==> src/rtl/hash_msg_feeder.sv <==
// hash_msg_feeder: buffers a host byte stream and paces it into the DES S-box hash core, then returns the digest
module hash_msg_feeder #(
    parameter int FIFO_DEPTH = 4,
    parameter int BYTE_GAP   = 5,
    parameter int TIMEOUT    = 1024
) (
    input  logic        clk,
    input  logic        rst,
    input  logic        msg_start,
    input  logic [63:0] msg_len,
    input  logic        in_valid,
    input  logic [7:0]  in_data,
    output logic        in_ready,
    output logic        M_valid,
    output logic [7:0]  message,
    output logic [63:0] counter,
    input  logic [31:0] digest_in,
    input  logic        hash_ready_in,
    output logic [31:0] digest,
    output logic        digest_valid,
    output logic        busy,
    output logic        len_err,
    output logic        timeout
);
    localparam int AW = $clog2(FIFO_DEPTH);
    localparam int CW = $clog2(FIFO_DEPTH + 1);
    localparam int GW = $clog2(BYTE_GAP + 1);
    localparam int TW = $clog2(TIMEOUT + 1);
    typedef enum logic [1:0] {IDLE, SEND, GAP, WAIT_DIG} state_t;
    state_t          state;
    logic [7:0]      mem [FIFO_DEPTH];
    logic [AW-1:0]   wr_ptr, rd_ptr;
    logic [CW-1:0]   fifo_cnt;
    logic [63:0]     recv_cnt, sent_cnt;
    logic [GW-1:0]   gap_cnt;
    logic [TW-1:0]   wait_cnt;
    logic            push, pop;
    assign in_ready = busy && (fifo_cnt < CW'(FIFO_DEPTH)) && (recv_cnt < counter);
    assign push     = in_valid && in_ready;
    assign pop      = (state == SEND) && (fifo_cnt != '0);
    // byte storage; occupancy is tracked by fifo_cnt so the array itself needs no reset
    always_ff @(posedge clk) begin
        if (push) mem[wr_ptr] <= in_data;
    end
    // FIFO bookkeeping plus the SEND/GAP/WAIT_DIG sequencer with registered outputs
    always_ff @(posedge clk) begin
        if (rst) begin
            state        <= IDLE;
            wr_ptr       <= '0;
            rd_ptr       <= '0;
            fifo_cnt     <= '0;
            recv_cnt     <= '0;
            sent_cnt     <= '0;
            gap_cnt      <= '0;
            wait_cnt     <= '0;
            M_valid      <= 1'b0;
            message      <= '0;
            counter      <= '0;
            digest       <= '0;
            digest_valid <= 1'b0;
            busy         <= 1'b0;
            len_err      <= 1'b0;
            timeout      <= 1'b0;
        end else begin
            M_valid      <= 1'b0;
            digest_valid <= 1'b0;
            len_err      <= 1'b0;
            timeout      <= 1'b0;
            if (push) begin
                wr_ptr   <= wr_ptr + AW'(1);
                recv_cnt <= recv_cnt + 64'd1;
            end
            if (pop) rd_ptr <= rd_ptr + AW'(1);
            fifo_cnt <= fifo_cnt + CW'(push) - CW'(pop);
            case (state)
                IDLE: begin
                    if (msg_start && msg_len == '0) begin
                        len_err <= 1'b1;
                    end else if (msg_start) begin
                        state    <= SEND;
                        counter  <= msg_len;
                        busy     <= 1'b1;
                        recv_cnt <= '0;
                        sent_cnt <= '0;
                    end
                end
                SEND: begin
                    if (pop) begin
                        message  <= mem[rd_ptr];
                        M_valid  <= 1'b1;
                        sent_cnt <= sent_cnt + 64'd1;
                        if (sent_cnt + 64'd1 == counter) begin
                            state    <= WAIT_DIG;
                            wait_cnt <= '0;
                        end else if (BYTE_GAP > 1) begin
                            state   <= GAP;
                            gap_cnt <= GW'(BYTE_GAP - 1);
                        end
                    end
                end
                GAP: begin
                    if (gap_cnt == GW'(1)) state <= SEND;
                    else gap_cnt <= gap_cnt - GW'(1);
                end
                WAIT_DIG: begin
                    if (hash_ready_in) begin
                        digest       <= digest_in;
                        digest_valid <= 1'b1;
                        busy         <= 1'b0;
                        counter      <= '0;
                        state        <= IDLE;
                    end else if (wait_cnt == TW'(TIMEOUT - 1)) begin
                        timeout <= 1'b1;
                        busy    <= 1'b0;
                        counter <= '0;
                        state   <= IDLE;
                    end else begin
                        wait_cnt <= wait_cnt + TW'(1);
                    end
                end
                default: state <= IDLE;
            endcase
        end
    end
endmodule

==> config.mk <==
export PLATFORM = ihp-sg13g2
export DESIGN_NAME = hash_msg_feeder
export DESIGN_NICKNAME = d
export VERILOG_FILES = /design/src/rtl/hash_msg_feeder.sv
export SDC_FILE = /design/constraint.sdc
export NUM_CORES = 1
export LEC_CHECK = 0
export BUFFER_PORTS_ARGS = -buffer_cell sg13g2_buf_2
export CAP_MARGIN = 5
export CORE_ASPECT_RATIO = 0.9
export CORE_MARGIN = 20
export CORE_UTILIZATION = 54
export DETAILED_ROUTE_END_ITERATION = 12
export PLACE_DENSITY_LB_ADDON = 0.2
export SETUP_SLACK_MARGIN = 0.05
export SLEW_MARGIN = 5
export SYNTH_ARGS = -nofsm -noshare
export SYNTH_HDL_FRONTEND = slang
export SYNTH_SLANG_ARGS = --single-unit
export TNS_END_PERCENT = 100
==> constraint.sdc <==
create_clock -name clk -period 1.9 [get_ports clk]
set_input_delay 0.095 -clock clk [delete_from_list [all_inputs] [get_ports clk]]
set_output_delay 0.095 -clock clk [all_outputs]
set_load 0.02 [all_outputs]
# Yosys cells after proc, flatten, opt, wreduce, memory -nomap -nowiden
# Memory sizes are Yosys's and may differ from the RTL's. A register that Yosys moved wholly into a read port is not among the register bits.
# Cells that the tools add are included.
# word_totals
ff_bits,252
ram_bits,32
in_bits,109
output_inout_bits,110
wordCells,109
n_memories,1
# classes
addsub,8
order_cmp,2
n_eq_ne,16
n_mux,41
bitwise_logic,3
n_reduce_logical,23
# memory_table
name,depth,word_bits,read_ports,rd_clocked_by_memory_dff,wr,line_no,text
mem,4,8,1,1,1,31,logic [7:0] mem [FIFO_DEPTH];
# op_table
op,n
two-way mux 64 bit,11
case mux 64 bit (2 select lines),2
"adder 64 x 1 -> 64 bit, second input constant",2
== test 64 bit,1
logical NOT 64 bit,1
< comparator 64 bit,1
two-way mux 11 bit,4
case mux 11 bit (2 select lines),1
"!= test 2 bit, second input constant",8
two-way mux 2 bit,6
AND reduction 4 bit,3
"adder 11 x 1 -> 11 bit, second input constant",1
"== test 11 x 10 -> 1 bit, second input constant",1
two-way mux 1 bit,11
AND reduction 5 bit,2
two-way mux 3 bit,3
case mux 2 bit (4 select lines),1
nonzero test 2 bit,4
case mux 3 bit (2 select lines),1
OR reduction 2 bit,3
logical AND 1 bit,5
"adder 2 x 1 -> 2 bit, second input constant",2
"== test 2 bit, second input constant",2
AND reduction 2 bit,2
other kinds (13),15

# Logic depth before layout (Yosys ltp)
# Gate-level depths: netlist of the first run.
# depth
word_depth,8
depth_mapped,16
ltp_nobuf,9

# Worst setup path after synthesis of the first run
# OpenSTA, ideal clock, no wires.
# synth_path
kind,reg2reg
from,reg sent_cnt[9]
to,reg gap_cnt[0]
setup_ns,0.138
arrival_ns,1.926
required_ns,1.762
path_slack_ns,-0.165
stages_incl_launch_ff,15
n_path_buf,5
period_less_slack_ns,2.065
path_cell_list,dfrbpq_1 -> buf_4 -> nand4_1 -> buf_4 -> or4_1 -> buf_2 -> nor4_1 -> buf_2 -> a21oi_1 -> nor4_1 -> nand4_1 -> or4_1 -> or4_1 -> buf_4 -> a221oi_1
# synth_between
elab_chain_cells,4
# synth_lines
item,line_no,text
from (decl),34,"logic [63:0] recv_cnt, sent_cnt;"
from (signal assigned),91,sent_cnt <= sent_cnt + 64'd1;
adder 64 x 1 -> 64 bit,92,if (sent_cnt + 64'd1 == counter) begin
== test 64 bit,92,
!= test 2 bit (no source line),-,
AND reduction 4 bit (no source line),-,
to (signal assigned),97,gap_cnt <= GW'(BYTE_GAP - 1);
to (signal assigned),103,else gap_cnt <= gap_cnt - GW'(1);
to (decl),35,logic [GW-1:0] gap_cnt;
# No other way between the ends.
# A chain may end at the register's enable or synchronous reset.

# Worst setup path after layout of the first run
# layout_path
from,reg sent_cnt[6]
to,reg wait_cnt[5]
# layout_between
elab_chain_cells,4
# layout_lines
item,line_no,text
adder 64 x 1 -> 64 bit,92,
== test 64 bit,92,
!= test 2 x 1 -> 1 bit (no source line),-,
AND reduction 5 bit (no source line),-,
to (signal assigned),118,wait_cnt <= wait_cnt + TW'(1);
to (decl),36,logic [TW-1:0] wait_cnt;
# No other way between the ends.

==> flow_summary.ini, run 1 <==
[run_status]
status = complete, but fails checks
violations = negative setup slack

[logic_synthesis]
synth_top_area_cell = dfrbpq_1
yosysWarningCount = 1
syn_area_mm2 = 0.0341
ys_ff_latch = 292
postSynthAreaPerCell_um2 = 14.6
synthCells = 2336
synth_common_cells = dfrbpq_1 (292), buf_1 (232), nor2_1 (219)
synth-seq-area-share = 0.419
synth_cell_type_count = 34
synthFlopType = dfrbpq_1
synth_most_common_cell = dfrbpq_1
yosysTopAreaCellShare = 0.419
synthTopCellsByArea = dfrbpq_1 (42%), a21oi_1 (5.1%), buf_1 (4.9%)

[clock_network]
insertion_delay_ps = 330
cts.sinks = 292
clk_pin_slew_ps = 30
cts_tree = done
cts_htree_levels = 3
cts-root-buf = buf_8
numCtsBuffers = 46
cts.path.max_buffers = 3

[drt]
drt.antenna.violating_nets = 0
drtPass1Iterations = 5
dr_total_vias = 20700
wirelength_mm = 96.9
wl_per_cell_um = 29.3
drc = 0
wl_metal2_mm = 45.0
wl_metal4_mm = 8.54
route.metal3.wl_mm = 42.7
avgViaCountPerCell = 6.25
drt-initial-drc-count = 1567

[finish]
synthToLayoutAreaGrowth_pct = 35.2
layout-drive-gt1-share = 0.180
diodes = 0
fillers = 2598
nets = 3416

[sta]
finalMaxSlewViolations = 0
period_minus_slack_ps = 2260
setup_tns_ps = -24680
tightest_slew_ps = 421
maxSlewHeadroom = 0.832
drv_fanout = 0
hold_viol = 0
fin_crit_sh = 1.19
worst_slack_ps = -356
fmax_mhz = 443
final-setup-viol-count = 115
rsz0062_at_grt = true
skew_ps = 21.6
hold_ws_ps = 31.3

[floorplan]
core_area_mm2 = 0.0620
die_h_um = 279
die_x_um = 305
ios = 219
taps = 0
rows = 62
start_util = 0.551
dieArea_mm2 = 0.0850

[worst_setup_path]
crit_arrival_ps = 2450
setup.worst_path.end_class = register
required_ps = 2090
criticalPathCategory = register to register
cp_max_fo = 8
critPathLaunchType = register

[global_route]
grt_overflow = 0
grt_first_pass_wirelength_mm = 142
antenna_found_initial = 0
grt_pass1_vias = 19800
grt_use_total = 0.143
grt_max_degree = 9

[placement]
place_congestion = 0.605
dp_hpwl_mm = 72.1
port_buffers = 218

[power_and_ir_drop]
vdd_drop_max_v = 0.00802
power.leakage_nw = 1350
power_density_mw_per_mm2 = 396
finalPower_mw = 18.3

[hold_path]
hold_class = primary input to register

[run]
cap_violations = 0
[worst max-delay path, stage by stage, from the launching register on]
cell	delay, ps
dfrbpq_2	180
nand4_1	120
buf_2	130
buf_8	90
nor4_2	80
buf_2	120
buf_1	80
nand4_1	190
buf_4	150
mux2_1	140
mux2_1	110
a21oi_2	70
or4_1	240
nor4_2	140
buf_2	130
buf_8	90
o21ai_1	60
[final cells by class]
| cell class | instances | area [µm²] | share of cell area |
|---|---|---|---|
| tie cells | 292 | 2120 | 0.0459 |
| flip-flops and latches | 292 | 14400 | 0.311 |
| repair buffers | 958 | 10000 | 0.217 |
| clock buffers | 49 | 2030 | 0.0439 |
| inverters | 96 | 523 | 0.0113 |
| multi-input cells | 1621 | 17100 | 0.370 |
| clock inverters | 1 | 10.9 | 0.000236 |
[per-stage QoR]
| stage | utilization | area (µm²) | setup WS, ps | instances |
|---|---|---|---|---|
| floorplan | - | 36500 | -134 | 2627 |
| global placement | 0.655 | 40600 | -245 | 3072 |
| detailed placement | 0.655 | 40600 | -334 | 3072 |
| CTS | 0.729 | 45200 | -207 | 3268 |
| global route | 0.745 | 46200 | -462 | 3309 |
| finish | 0.745 | 46200 | -356 | 3309 |
[placed cells by master (no fill, tap or decap), drive strengths merged, types with 65 or more instances in the layout]
cell type | netlist | routed
buf | 326 | 909
nand2 | 169 | 169
nand3 | 123 | 123
nand2b | 65 | 65
xnor2 | 70 | 70
a21oi | 191 | 191
nor3 | 67 | 67
tiehi | 1 | 292
dfrbpq | 292 | 292
dlygate4sd3 | 0 | 96
inv | 96 | 97
nor2 | 220 | 220
nor4 | 69 | 69
o21ai | 108 | 108
a22oi | 87 | 87
[cell families (layout without fill, tap and decap cells)]
| family | after synthesis | in the layout | share of synthesized area |
|---|---|---|---|
| AO/OA/AOI/OAI | 472 | 472 | 0.141 |
| XOR/XNOR | 109 | 109 | 0.0463 |
| buffers and inverters | 422 | 1104 | 0.0951 |
| flip-flops | 292 | 292 | 0.419 |
| multiplexers | 59 | 59 | 0.0360 |
| other | 1 | 292 | 0.000213 |
| AND/OR/NAND/NOR | 981 | 981 | 0.262 |
[sequential cells by signal (all words and copies together) (netlist names), 2 cells and up]
name / cells
wait_cnt: 11
state: 2
mem: 32
gap_cnt: 3
fifo_cnt: 3
rd_ptr: 2
counter: 64
recv_cnt: 64
digest: 32
sent_cnt: 64
message: 8
wr_ptr: 2
[what timing repair did]
action,in CTS,in global routing
endpoints found under the setup margin,119,246
endpoints found under the hold margin,122,0
resized for setup,93,114
setup buffers,49,49
pin swaps,83,73
hold buffers,98,0
[report_power, final]
group	internal [mW]	total [mW]	switching [mW]
Combinational	1.81	3.86	2.05
Clock	3.40	5.28	1.87
Sequential	8.92	9.17	0.247
[path summary, 6_finish.rpt]
check / slack, ps / depth (start not counted) / end / start
hold reg to reg: 300 / 2 / digest[13] / digest[13]
setup reg to reg: -360 / 16 / wait_cnt[5] / sent_cnt[6]
hold / removal: 30 / 3 / counter[62] / msg_len[62]
setup / recovery: -360 / 16 / wait_cnt[5] / sent_cnt[6]
[routing by layer]
metal   global-route usage  vias up  part of all wire
Metal2               0.337     9449              0.46
Metal3               0.229     1269              0.44
Metal5             0.00217        -            0.0062
Metal1                   -     9912                 -
Metal4              0.0145       46             0.088
Note: power is estimated with default switching activity, not from simulation.
==> run 2, diff against run 1 <==
--- a/config.mk
+++ b/config.mk
@@ -9,7 +9,7 @@
 export CAP_MARGIN = 5
 export CORE_ASPECT_RATIO = 0.9
 export CORE_MARGIN = 20
-export CORE_UTILIZATION = 54
+export CORE_UTILIZATION = 60
 export DETAILED_ROUTE_END_ITERATION = 12
 export PLACE_DENSITY_LB_ADDON = 0.2
 export SETUP_SLACK_MARGIN = 0.05
==> constraint.sdc (replaced) <==
create_clock -name clk -period 2.25 [get_ports clk]
set_input_delay 0.1125 -clock clk [delete_from_list [all_inputs] [get_ports clk]]
set_output_delay 0.1125 -clock clk [all_outputs]
set_load 0.02 [all_outputs]
==> run 2 against run 1 <==
Against the previous run:
- the flow still finishes with violations (negative setup slack)
- hold slack lost 9.7 ps
- final area is 7.0% lower
- first-iteration DRC count up 4.9%
- sequential power shrank 15%
- worst setup slack better by 290 ps
- register-to-register slack better by 290 ps
- flip-flop and latch count unchanged
- clock power fell by 16%
- global-route usage up 0.32 points
==> flow_summary.ini, run 2 (synthesized netlist as in run 1, its figures left out) <==
[run_status]
status = complete, but fails checks
violations = negative setup slack

[sta]
drv_fanout = 0
rsz0062_at_grt = true
finalMaxSlewViolations = 0
setup_tns_ps = -629
maxSlewHeadroom = 0.835
tightest_slew_ps = 414
period_minus_slack_ps = 2310
hold_viol = 0
hold_ws_ps = 21.6
fmax_mhz = 432
fin_crit_sh = 1.03
skew_ps = 12.1
worst_slack_ps = -64.8
final-setup-viol-count = 15

[finish]
top_regs = counter x64, recv_cnt x64, sent_cnt x64
synthToLayoutAreaGrowth_pct = 25.8
mostFrequentLayoutCells = tiehi (292), buf_1 (288), dfrbpq_1 (276)
final_common_cell = tiehi
utilization = 0.767
fillers = 2368
layout-drive-gt1-share = 0.142
nets = 3154

[global_route]
grt_first_pass_wirelength_mm = 132
grt_pass1_vias = 18600
grt_use_total = 0.146
grt_overflow = 0
antenna_found_initial = 0
grt_max_degree = 9

[floorplan]
die_h_um = 266
taps = 0
rows = 59
start_util = 0.610
dieArea_mm2 = 0.0776
ios = 219
core_area_mm2 = 0.0560
die_x_um = 291

[drt]
wl_per_cell_um = 29.4
wirelength_mm = 89.7
wl_metal4_mm = 7.54
dr_total_vias = 19500
wl_metal2_mm = 42.4
drtPass1Iterations = 5
drc = 0
avgViaCountPerCell = 6.39
drt-initial-drc-count = 1644
route.metal3.wl_mm = 39.5
drt.antenna.violating_nets = 0

[worst_setup_path]
reg2reg_depth = 16
cp_max_fo = 7
required_ps = 2430
r2r-start = sent_cnt[2]
crit_buf_inv = 7
critical_path.top_delay_family = simple AND/OR/NAND/NOR gates
critPathLaunchType = register
setup.worst_path.end_class = register
cp_cell_sequence = nand3_1 > buf_4 > buf_1 > nor4_2 > buf_2 > and4_1 > buf_1 > buf_1 > buf_8 > nand2_2 > a21oi_2 > nand3_1 > or4_1 > or4_1 > buf_1 > a21oi_1
cp_common_cell = buf_1
cp_slowest_cell = or4_1
r2r_setup_slack_ps = -60
slowest_delay_ps = 270
criticalPathCategory = register to register
crit_arrival_ps = 2490
rr_endpoint = gap_cnt[1]

[power_and_ir_drop]
share_seq_of_total_power = 0.518
swShare = 0.224
power_density_mw_per_mm2 = 350
finalPower_mw = 15.0
switching_power_mw = 3.37
vdd_drop_max_v = 0.0101
intPower_mw = 11.7
power.leakage_nw = 1110
combPwrFrac = 0.187
clock_power_share = 0.295

[clock_network]
insertion_delay_ps = 310
cts-root-buf = buf_8
cts.path.max_buffers = 3
numCtsBuffers = 46
clk_pin_slew_ps = 30
cts_tree = done
cts_htree_levels = 3
cts.sinks = 292

[placement]
port_buffers = 218
place_congestion = 0.577
dp_hpwl_mm = 67.8

[hold_path]
hold_class = primary input to register
whs_path_depth = 2
hold_end = mem[2][0]
min_from = in_data[0]

[run]
cap_violations = 0
## run 2: cell type report
cell class                 count  area (µm²)  share of cell area
multi-input combinational   1621       16800               0.391
sequential                   292       14300               0.334
timing repair buffer         696        7150               0.166
tie                          292        2120              0.0494
clock buffer                  49        2030              0.0472
inverter                      96         523              0.0122
clock inverter                 1        10.9            0.000254
antenna                        1        5.44            0.000127
## run 2: power groups by stage
stage          combinational [mW]  clock [mW]  sequential [mW]
2_1_floorplan                1.44           0             7.78
3_3_place_gp                 2.50           0             7.82
3_5_place_dp                 2.55           0             7.84
4_1_cts                      2.66        4.45             7.78
5_1_grt                      3.02        4.62             7.82
6_report                     2.81        4.44             7.79
## run 2: repair_timing
action / 4_1_cts / 5_1_grt
setup buffers: 24 / 47
hold buffers: 74 / 5
pin swaps: 32 / 54
resized for setup: 19 / 64
endpoints found under the hold margin: 75 / 7
endpoints found under the setup margin: 23 / 162
## run 2: stage by stage
step / setup slack, ps / cell area (µm²) / instances
after global routing: -215 / 42900 / 3047
after global placement: -28.5 / 38600 / 2847
after detailed placement: -73.7 / 38600 / 2847
after floorplan: 185 / 36300 / 2627
final: -64.8 / 42900 / 3048
after CTS: 27.8 / 42100 / 2995
## run 2: worst max-delay path by stage
stage	startpoint	end	slack [ps]	cells past startpoint
6_report	sent_cnt[2]	gap_cnt[1]	-60	16
3_3_place_gp	sent_cnt[2]	wait_cnt[6]	-30	11
3_5_place_dp	sent_cnt[1]	wait_cnt[8]	-70	11
4_1_cts	sent_cnt[9]	wait_cnt[1]	30	14
5_1_grt	sent_cnt[2]	wait_cnt[4]	-220	14
2_1_floorplan	sent_cnt[9]	gap_cnt[0]	190	14
## run 2: layer usage
metal   part of all wire  vias up  global-route usage
Metal1                 -     9383                   -
Metal4             0.084       45              0.0155
Metal5            0.0030        -                   0
Metal2              0.47     8974               0.352
Metal3              0.44     1068               0.231
==> run 3, diff against run 2 <==
--- a/config.mk
+++ b/config.mk
@@ -13,6 +13,7 @@
 export DETAILED_ROUTE_END_ITERATION = 12
 export PLACE_DENSITY_LB_ADDON = 0.2
 export SETUP_SLACK_MARGIN = 0.05
+export SKIP_CTS_REPAIR_TIMING = 1
 export SLEW_MARGIN = 5
 export SYNTH_ARGS = -nofsm -noshare
 export SYNTH_HDL_FRONTEND = slang
==> run 3 against run 2 <==
Against the previous run:
- the run still ends with negative setup slack unresolved
- count of clock-buffer cells in the layout did not move
- sequential power hardly changed
- flip-flop and latch count unchanged
- register-to-register slack better by 20 ps
- clock skew rose by 1.9 ps
- combinational power barely moved
- highest routed layer unchanged
- largest power group unchanged
- die area unchanged
- non-clock buffer count is 30 lower
- cell count down 1.0%
- worst setup slack gained 20 ps
- utilization shrank 0.86 points
==> flow_summary.ini, run 3 (synthesized netlist as in run 1, its figures left out) <==
[run_status]
status = complete, but fails checks
violations = negative setup slack

[floorplan]
start_util = 0.610
ios = 219
rows = 59
taps = 0
dieArea_mm2 = 0.0776
die_h_um = 266
core_area_mm2 = 0.0560
die_x_um = 291

[drt]
wirelength_mm = 88.0
drt.antenna.violating_nets = 0
drc = 0
avgViaCountPerCell = 6.37
drt-initial-drc-count = 1454
drtPass1Iterations = 5
dr_total_vias = 19200
wl_per_cell_um = 29.2

[global_route]
grt_max_degree = 9
grt_overflow = 0
grt_use_total = 0.139
antenna_found_initial = 0
grt_first_pass_wirelength_mm = 126
grt_pass1_vias = 18000

[worst_setup_path]
required_ps = 2420
crit_arrival_ps = 2460
criticalPathCategory = register to register
setup.worst_path.end_class = register
cp_max_fo = 8
critPathLaunchType = register
cp-startpoint = sent_cnt[6]
r2r-start = sent_cnt[6]

[power_and_ir_drop]
finalPower_mw = 15.0
vdd_drop_max_v = 0.0100
power_density_mw_per_mm2 = 354
power.leakage_nw = 1120

[run]
cap_violations = 0

[clock_network]
insertion_delay_ps = 320
cts.path.max_buffers = 3
clk_pin_slew_ps = 30
cts_htree_levels = 3
cts_tree = done
cts-root-buf = buf_8
cts.sinks = 292
numCtsBuffers = 46

[sta]
drv_fanout = 0
hold_viol = 0
skew_ps = 14.0
setup_tns_ps = -276
final-setup-viol-count = 11
maxSlewHeadroom = 0.830
tightest_slew_ps = 425
period_minus_slack_ps = 2290
rsz0062_at_grt = true
fin_crit_sh = 1.02
worst_slack_ps = -44.6
fmax_mhz = 436
finalMaxSlewViolations = 0
hold_ws_ps = 10.2

[finish]
nets = 3124
mostFrequentLayoutCells = tiehi (292), dfrbpq_1 (284), buf_1 (280)
layout-drive-gt1-share = 0.136
stdcell_area_mm2 = 0.0425
diodes = 0
top_regs = counter x64, recv_cnt x64, sent_cnt x64
fillers = 2439
synthToLayoutAreaGrowth_pct = 24.4
final_common_cell = tiehi

[hold_path]
min_from = msg_len[38]
hold_class = primary input to register

[placement]
dp_hpwl_mm = 67.8
port_buffers = 218
postPlaceCellArea_mm2 = 0.0386
place_congestion = 0.577
run 3: cell types whose count changed in the layout (fill, tap and decap cells not counted), sizes merged:
cell and delta:
antennanp -1, buf -19, dlygate4sd3 -11
run 3: through the flow:
| stage | utilization | setup WS, ps | std cells |
|---|---|---|---|
| finish | 0.758 | -44.6 | 3017 |
| global route | 0.758 | -168 | 3017 |
| CTS | 0.725 | -152 | 2897 |
| detailed placement | 0.689 | -73.7 | 2847 |
| global placement | 0.689 | -28.5 | 2847 |
| floorplan | - | 185 | 2627 |
run 3: worst paths after layout:
| kind | slack (ps) | depth (start not counted) | endpoint |
|---|---|---|---|
| setup / recovery | -40 | 14 | gap_cnt[0] |
| hold / removal | 10 | 3 | counter[38] |
| hold reg to reg | 290 | 1 | timeout |
| setup reg to reg | -40 | 14 | gap_cnt[0] |
run 3: where the power goes:
part | internal (mW) | switching [mW] | total [mW]
Clock | 2.87 | 1.57 | 4.44
Sequential | 7.52 | 0.266 | 7.79
Combinational | 1.25 | 1.53 | 2.78
Total | 11.6 | 3.37 | 15.0
run 3: worst max-delay path: stages (launching register included):
cell      delay, ps
dfrbpq_1        180
nand4_1         160
buf_8           130
nor4_2          170
buf_4           170
buf_2           110
a21o_1          130
and4_1          160
nor3_1           80
nor4_1          170
nand4_1         140
buf_2           120
buf_1            70
or4_1           240
a221oi_1        130
run 3: layer usage:
metal	vias to the layer above	global-route usage	wire length [µm]
Metal1	9325	-	-
Metal2	8845	0.327	41500
Metal3	1026	0.227	39100
Metal4	29	0.0122	7200
Metal5	-	0	217
run 3: layout make-up:
cell class              count  area, µm²  area share
multi-input cells        1621      16800       0.395
repair buffers            666       6700       0.158
clock buffers              49       2030      0.0477
tie cells                 292       2120      0.0499
clock inverters             1       10.9    0.000256
inverters                  96        523      0.0123
flip-flops and latches    292      14300       0.337
